File: src/rtl/prom_nibble_loader_pkg.sv
// Shared constants and state encoding for the PROM nibble loader and its RAM.
package tempest_prom_pkg;

  localparam int PROM_DEPTH = 256;
  localparam int PROM_AW    = 8;
  localparam int PROM_DW    = 4;
  localparam int DL_AW      = 25;

  typedef enum logic [1:0] {
    ST_IDLE = 2'd0,
    ST_LOAD = 2'd1,
    ST_DONE = 2'd2
  } prom_state_e;

  // Accepted-write counter stops at a full image so duplicates cannot wrap it.
  function automatic logic [PROM_AW:0] sat_inc(input logic [PROM_AW:0] count);
    if (count == (PROM_AW+1)'(PROM_DEPTH)) begin
      return count;
    end
    return count + 1'b1;
  endfunction

endpackage

File: src/rtl/prom_nibble_loader_ram.sv
// 256x4 simple dual-port RAM: one write port, one registered read port with enable.
module prom_ram_256x4
  import tempest_prom_pkg::*;
(
  input  logic               clk,
  input  logic               reset_n,
  input  logic               we,
  input  logic [PROM_AW-1:0] waddr,
  input  logic [PROM_DW-1:0] wdata,
  input  logic               re,
  input  logic [PROM_AW-1:0] raddr,
  output logic [PROM_DW-1:0] rdata
);

  logic [PROM_DW-1:0] mem [PROM_DEPTH];

  // Contents survive reset so a partially loaded image is retained.
  always_ff @(posedge clk) begin
    if (we) begin
      mem[waddr] <= wdata;
    end
  end

  // Non-blocking read of mem yields the pre-write word on an address collision.
  always_ff @(posedge clk or negedge reset_n) begin
    if (!reset_n) begin
      rdata <= '0;
    end else if (re) begin
      rdata <= mem[raddr];
    end
  end

endmodule

File: src/rtl/prom_nibble_loader.sv
// Download-side loader for a 256x4 PROM replacement with a registered game read port.
// Optional checksum compare is built when PROM_LOADER_SUM_CHECK_EN is defined.
module prom_nibble_loader
  import tempest_prom_pkg::*;
#(
  parameter logic [DL_AW-1:0] BASE_ADDR    = 25'h0,
  parameter logic [7:0]       EXPECTED_SUM = 8'h00
) (
  input  logic               clk,
  input  logic               reset_n,
  input  logic               dl_en,
  input  logic               dl_wr,
  input  logic [DL_AW-1:0]   dl_addr,
  input  logic [7:0]         dl_data,
  output logic               dl_wait,
  input  logic               rd_cs,
  input  logic [PROM_AW-1:0] rd_addr,
  output logic [PROM_DW-1:0] rd_data,
  output logic               loaded,
  output logic [PROM_AW:0]   load_count,
  output logic               sum_ok,
  output logic [1:0]         fsm_state
);

  localparam logic [1:0] S_IDLE = 2'(ST_IDLE);
  localparam logic [1:0] S_LOAD = 2'(ST_LOAD);
  localparam logic [1:0] S_DONE = 2'(ST_DONE);
  localparam logic [PROM_AW:0] FULL_COUNT = (PROM_AW+1)'(PROM_DEPTH);

  // Handshake: a strobe is taken only in a cycle where dl_wait is low; a
  // strobe while dl_wait is high is dropped with no effect.
  logic [1:0]         state;
  logic               wr_pend;
  logic [PROM_AW-1:0] wr_off;
  logic [PROM_DW-1:0] wr_nib;
  logic [DL_AW-1:0]   addr_diff;
  logic               in_window;
  logic               accept;
  logic               enter_load;
  logic               to_done;
  logic [PROM_AW:0]   count_next;
  logic               gate_q;
  logic [PROM_DW-1:0] ram_q;
  logic               unused_bits;

  // Unsigned offset below 256 covers both window bounds in one compare.
  assign addr_diff  = dl_addr - BASE_ADDR;
  assign in_window  = (addr_diff[DL_AW-1:PROM_AW] == '0);
  assign accept     = (state == S_LOAD) && dl_wr && !wr_pend && in_window;
  assign count_next = accept ? sat_inc(load_count) : load_count;
  assign enter_load = ((state == S_IDLE) || (state == S_DONE)) && dl_en;
  assign to_done    = (state == S_LOAD) && !dl_en && (count_next == FULL_COUNT);

  assign dl_wait     = wr_pend;
  assign fsm_state   = state;
  assign unused_bits = ^dl_data[7:4];

  always_ff @(posedge clk or negedge reset_n) begin
    if (!reset_n) begin
      state      <= S_IDLE;
      load_count <= '0;
      loaded     <= 1'b0;
    end else begin
      case (state)
        S_IDLE, S_DONE: begin
          if (dl_en) begin
            state      <= S_LOAD;
            load_count <= '0;
            loaded     <= 1'b0;
          end
        end
        S_LOAD: begin
          load_count <= count_next;
          if (!dl_en) begin
            if (count_next == FULL_COUNT) begin
              state  <= S_DONE;
              loaded <= 1'b1;
            end else begin
              state <= S_IDLE;
            end
          end
        end
        default: state <= S_IDLE;
      endcase
    end
  end

  // Accepted byte is held one cycle and committed at the end of the busy cycle.
  always_ff @(posedge clk or negedge reset_n) begin
    if (!reset_n) begin
      wr_pend <= 1'b0;
      wr_off  <= '0;
      wr_nib  <= '0;
    end else begin
      wr_pend <= accept;
      if (accept) begin
        wr_off <= addr_diff[PROM_AW-1:0];
        wr_nib <= dl_data[PROM_DW-1:0];
      end
    end
  end

`ifdef PROM_LOADER_SUM_CHECK_EN
  logic [7:0] sum;
  logic [7:0] sum_next;

  assign sum_next = sum + (accept ? {4'h0, dl_data[PROM_DW-1:0]} : 8'h00);

  always_ff @(posedge clk or negedge reset_n) begin
    if (!reset_n) begin
      sum    <= '0;
      sum_ok <= 1'b0;
    end else if (enter_load) begin
      sum    <= '0;
      sum_ok <= 1'b0;
    end else if (state == S_LOAD) begin
      sum <= sum_next;
      if (to_done) begin
        sum_ok <= (sum_next == EXPECTED_SUM);
      end
    end
  end
`else
  logic unused_sum_cfg;

  assign sum_ok         = loaded;
  assign unused_sum_cfg = ^{EXPECTED_SUM, enter_load, to_done};
`endif

  // Gate flag is captured with the same enable as the RAM read, so rd_data
  // only changes on read edges and reads taken during LOAD come back as zero.
  always_ff @(posedge clk or negedge reset_n) begin
    if (!reset_n) begin
      gate_q <= 1'b0;
    end else if (rd_cs) begin
      gate_q <= (state == S_LOAD);
    end
  end

  assign rd_data = gate_q ? '0 : ram_q;

  prom_ram_256x4 u_ram (
    .clk     (clk),
    .reset_n (reset_n),
    .we      (wr_pend),
    .waddr   (wr_off),
    .wdata   (wr_nib),
    .re      (rd_cs),
    .raddr   (rd_addr),
    .rdata   (ram_q)
  );

endmodule

File: config.mk
export PLATFORM = asap7
export DESIGN_NAME = prom_nibble_loader
export DESIGN_NICKNAME = d
export VERILOG_FILES = /design/src/rtl/prom_nibble_loader_pkg.sv /design/src/rtl/prom_nibble_loader_ram.sv /design/src/rtl/prom_nibble_loader.sv
export SDC_FILE = /design/constraint.sdc
export NUM_CORES = 1
export LEC_CHECK = 0
export ABC_AREA = 1
export BUFFER_PORTS_ARGS = -buffer_cell BUFx2_ASAP7_75t_R
export CELL_PAD_IN_SITES_DETAIL_PLACEMENT = 1
export CELL_PAD_IN_SITES_GLOBAL_PLACEMENT = 2
export CORE_MARGIN = 3
export CORE_UTILIZATION = 42
export CORNER = TC
export CTS_CLUSTER_SIZE = 14
export DETAILED_ROUTE_END_ITERATION = 6
export PLACE_DENSITY_LB_ADDON = 0.1
export SYNTH_ARGS = -nofsm -noshare
export SYNTH_HDL_FRONTEND = slang
export SYNTH_SLANG_ARGS = --single-unit
File: constraint.sdc
# times in ps, capacitances in fF
create_clock -name clk -period 353 [get_ports clk]
set_clock_uncertainty 5 [all_clocks]
set_input_delay 70.6 -clock clk [delete_from_list [all_inputs] [get_ports clk]]
set_output_delay 70.6 -clock clk [all_outputs]
set_load 0.5 [all_outputs]
==> results of run 1 <==
cell type report:
class | count | area share [%]
well taps | 396 | 1.37
flip-flops and latches | 1054 | 36.9
inverters | 480 | 2.62
clock inverters | 1 | 0.0173
tie cells | 30 | 0.156
multi-input cells | 4286 | 48.8
clock buffers | 98 | 4.58
repair buffers | 428 | 5.60
per-stage QoR:
stage	utilization [%]	hold slack, ps	TNS, ps	cells	cell area, µm²
after CTS	45.9	0.439	0	6773	841
after global placement	43.7	53.8	-190	6640	800
final	45.9	17.6	0	6773	841
after detailed placement	43.7	53.8	-195	6640	800
after global routing	45.9	9.43	-56.0	6773	841
after floorplan	-	44.4	0	6250	778
power by group through the flow:
stage                     combinational [mW]  sequential, mW  clock (mW)
after floorplan                        0.487            3.62           0
after global placement                 0.633            3.62           0
after detailed placement               0.634            3.62           0
after CTS                              0.641            3.52        3.84
after global routing                   0.667            3.51        3.95
final                                  0.637            3.52        3.81
state kept, by name (all words and copies together), names as in the netlist:
signal       count
u_ram.rdata      4
u_ram.mem     1024
dl_wait          1
loaded           1
fsm_state        2
load_count       9
wr_off           8
wr_nib           4
gate_q           1
layer usage:
layer | vias to the layer above | GRT usage, % | routed length [µm] | share of wire, %
M6 | 0 | 0 | 0 | 0
M7 | - | 0 | 0 | 0
M1 | 20465 | - | - | -
M3 | 1754 | 21.0 | 10100 | 48
M4 | 198 | 1.64 | 1230 | 5.9
M2 | 31301 | 25.6 | 9300 | 44
M5 | 0 | 1.11 | 301 | 1.4
timing repair:
action | 4_1_cts | 5_1_grt
hold endpoints to repair | 48 | 0
setup endpoints to repair | 0 | 17
gates resized for setup | 0 | 7
hold buffers | 34 | 0
critical path: stages, from the launching register on:
cell and delay [ps]:
DFFASRHQNx1 65, INVx2 24, AND3x1 41, AND3x1 51
BUFx3 39, NAND2x1 41, NAND2x1 21, OA21x2 24
synth_stat cells (all sizes together):
cell,count
AND2,60
AND3,32
AND4,3
AND5,3
AO21,765
AO32,7
AOI21,293
AOI211,2
AOI22,6
BUF,400
DFFASRHQN,30
DFFHQN,1024
INV,480
NAND2,1101
NAND3,10
NOR2,732
NOR3,8
OA21,869
OA22,3
OAI21,362
OAI22,2
OR2,7
OR3,16
TIEHI,1
XOR2,5
kinds of logic (layout without fill, tap and decap cells):
family                    after synthesis  in the layout  share of synthesized area [%]
xor gates and xnor gates                5              5                          0.103
AOI/OAI and AO/OA                    2309           2309                           30.2
DFF                                  1054           1054                           39.9
buffers and inverters                 880           1007                           7.30
other                                   1             30                        0.00563
and+or+nand+nor                      1972           1972                           22.5
final timing paths:
check	start	end	slack (ps)	depth (start not counted)
worst min-delay path	rd_cs	gate_q	18	3
max in group asynchronous	reset_n	wr_nib[0]	229	4
worst max-delay path	dl_wait	u_ram.mem[45][3]	9	7
worst min register to register	loaded	loaded	54	1
min in group asynchronous	reset_n	u_ram.rdata[0]	25	3
worst max register to register	dl_wait	u_ram.mem[45][3]	9	7
==> reports/results.ini, run 1 <==
[outcome]
status=finished, final reports clean

[worst_setup_path]
crit_arrival_ps=419
cp_max_fo=8
endpoint_kind=flop
startpoint_type=flop
cp.required_ps=428
path_class=reg2reg

[layout]
multi_input_area_um2=411
final-seq-area_um2=310
final_layout_size_suffix_gt1_share_pct=23.5
diodes=0
area_growth_pct=8.28
num-fill-cells=11638
final_common_cell=NAND2x1
final_cell_mix=NAND2x1 (1,092), DFFHQNx1 (1,024), OA21x2 (869)
nNetsFinal=6411

[drt]
drc=0
vias=53718
viasPerCell=7.93
drt_first_pass_iters=3
wl_mm=20.9
wl_per_cell_um=3.09
postRouteAntennaNets=0
drt-initial-drc-count=815

[grt]
track_usage_pct=10.2
grt_pass1_vias=48355
grt_max_degree=59
grt_pass1_wl_mm=30.3
gr-total-overflow=0

[sta]
max_freq_ghz=2.90
setup_viol=0
hold_viol_final=0
slew_viol_final=0
tightest_slew_ps=205
period_share_pct=97.5
relSlewSlack_pct=36.0
fin_crit_ps=344
setup_ws_ps=8.69
rsz0062_at_grt=true

[power]
internal-power_mw=6.23
switching_power_mw=1.73
pwr-share-comb_pct=8.0
ir_drop_mv=6.82
switching_share_pct=21.7
p_clk_share_pct=47.8
p_leak_nw=821
power_mw=7.97
seqPwrFrac_pct=44.2
power.density_mw_per_mm2=9470

[synth]
yosysWarnings=1
ys_seq_area_share_pct=39.9
yosysUniqueCellTypes=42
netlist_instances=6221
ys_ff_latch=1054
synth_top_area_share_pct=38.4
synth_area_leaders=DFFHQNx1 (38%), NAND2x1 (12%), OA21x2 (11%), AO21x1 (8.6%), NOR2x1 (8.2%)
synth_top_cell_by_area=DFFHQNx1
synth_area_um2=777
syn_avg_cell_area_um2=0.125

[run]
drv_cap=0

[placed_design]
post-dp-hpwl_mm=13.9
globalplace.congestion=0.577
portBuffers=59
place_ws_ps=-52.6

[cts]
clkLatencyLatePin_ps=101
clock-sinks=1054
cts_buffers=85
clockRootBuffer=BUFx16f
post-cts-setup-buffer-count=0
cts-htree-levels=3
clock_path_buffers=3
cts_tree=built
cts.reportedPaths.clkPinSlew_ps=14

[floorplan]
die_h_um=49.0
rows=158
dieArea_mm2=0.00240
start_util_pct=42.4
fp.dieW_um=49.0
ios=64
core_area_mm2=0.00183

[hold_path]
hold_path_class=in2reg

(Power assumes the default switching activity.)
==> run 2, diff against run 1 <==
- BUFFER_PORTS_ARGS: -buffer_cell BUFx2_ASAP7_75t_R -> unset
- CORE_UTILIZATION: 42 -> 43
- DONT_BUFFER_PORTS: unset -> 1
- SETUP_SLACK_MARGIN: unset -> 40.0
- SKIP_CTS_REPAIR_TIMING: unset -> 1
==> run 2 against run 1 <==
Compared with the run above:
- global-route usage grew 0.098 points
- cell count grew 0.58%
- non-clock buffer count grew 40
- clock-buffer cell count is the same
- first-iteration DRC count grew 21%
- die area shrank 2.0%
- flip-flop and latch count is the same
- clock power shrank 21%
- utilization grew 1.9 points
- combinational power shrank 3%
- cell area grew 1.6%
- critical endpoint is now u_ram.mem[27][3]
- highest routed layer is now M6
==> reports/results.ini, run 2 (synthesis gave the netlist of run 1 again) <==
[outcome]
status=finished, final reports clean

[cts]
cts-htree-levels=3
clockRootBuffer=BUFx8
cts_buffers=85
cts.reportedPaths.clkPinSlew_ps=14
clock-sinks=1054
cts_tree=built
clock_path_buffers=3
clkLatencyLatePin_ps=113

[drt]
drc=0
wl_per_cell_um=3.18
viasPerCell=8.04
wl_mm=21.7
drt-initial-drc-count=986
postRouteAntennaNets=0
vias=54785
drt_first_pass_iters=4

[floorplan]
ios=64
dieArea_mm2=0.00235
die_h_um=48.5
rows=156
start_util_pct=43.5
fp.dieW_um=48.5
core_area_mm2=0.00179

[placed_design]
portBuffers=0
post-dp-hpwl_mm=13.6
place_area_um2=790
globalplace.congestion=0.566

[grt]
track_usage_pct=10.3
grt_pass1_wl_mm=30.2
grt_pass1_vias=48085
grt_max_degree=214
gr-total-overflow=0

[sta]
worst_hold_slack_ps=12.4
setup_viol=0
hold_viol_final=0
tightest_slew_ps=269
max_freq_ghz=2.94
rsz0062_at_grt=true
relSlewSlack_pct=15.9
period_share_pct=96.5
fin_crit_ps=341
slew_viol_final=0

[layout]
final_cell_mix=DFFHQNx1 (1,024), NAND2x1 (923), OA21x2 (869)
final_common_cell=DFFHQNx1
largestRegisters=u_ram.mem: 1024 flops, load_count: 9 flops, wr_off: 8 flops
diodes=0
largest_register=u_ram.mem
final_area_um2=855
final_layout_size_suffix_gt1_share_pct=27.2
area_growth_pct=10.1
nNetsFinal=6451
largest_reg_flops=1024

[power]
power_mw=7.15
p_leak_nw=852
seqPwrFrac_pct=49.3
switching_power_mw=1.72
pwr-share-comb_pct=8.7
switching_share_pct=24.0
ir_drop_mv=4.77
power.density_mw_per_mm2=8360
p_clk_share_pct=42.0
internal-power_mw=5.43

[worst_setup_path]
timing.reg2reg.setup_slack_ps=12
startpoint_type=flop
endpoint_kind=flop
cp_max_fo=8
cp.required_ps=439
crit_arrival_ps=427
path_class=reg2reg

[hold_path]
hold_path_class=in2reg

[run]
drv_cap=0

## run 2: metal layers
metal / vias up / routed length, µm / GRT usage, % / share of wire, %
M1: 20549 / - / - / -
M2: 31958 / 9230 / 25.1 / 43
M3: 2068 / 10700 / 21.6 / 49
M4: 206 / 1400 / 1.79 / 6.5
M5: 4 / 331 / 1.26 / 1.5
M6: 0 / 15 / 0 / 0.069
M7: - / 0 / 0 / 0
## run 2: final timing paths
kind                               from               end  depth (start not counted)
worst max register to register  dl_wait  u_ram.mem[27][3]                         10
worst min register to register   loaded            loaded                          1
worst max-delay path            dl_wait  u_ram.mem[27][3]                         10
max in group asynchronous       reset_n    u_ram.rdata[0]                          5
worst min-delay path              dl_en      fsm_state[0]                          4
min in group asynchronous       reset_n     load_count[0]                          5
## run 2: area by class of cell
type,count,area [µm²]
Clock inverter,5,0.962
Fill cell,11437,933
Tap cell,391,11.4
Inverter,480,22.6
Sequential cell,1054,310
Timing Repair Buffer,468,58.3
Clock buffer,98,27.6
Tie cell,30,1.31
Multi-Input combinational cell,4286,423
## run 2: worst max-delay path: stages, from the launching register on
cell and delay [ps]:
DFFASRHQNx1 64, INVx2 21, BUFx3 21, AND3x4 30, BUFx6f 19, AND3x4 30
BUFx12f 21, NAND2x2 16, BUFx6f 27, NAND2x2 11, OA21x2 22
## run 2: power groups by stage
stage	logic [mW]	clock network [mW]	registers, mW
after floorplan	0.489	0	3.62
after global placement	0.562	0	3.62
after detailed placement	0.564	0	3.62
after CTS	0.565	3.04	3.52
after global routing	0.647	3.15	3.52
final	0.621	3.01	3.52
## run 2: stage by stage
step | setup WS [ps] | TNS (ps) | instances | util, %
finish | 12.5 | 0 | 6812 | 47.8
detailed placement | -110 | -581 | 6534 | 44.2
global placement | -111 | -509 | 6534 | 44.2
floorplan | 39.4 | 0 | 6250 | -
global route | 9.55 | 0 | 6812 | 47.8
CTS | -15.7 | -298 | 6637 | 45.8
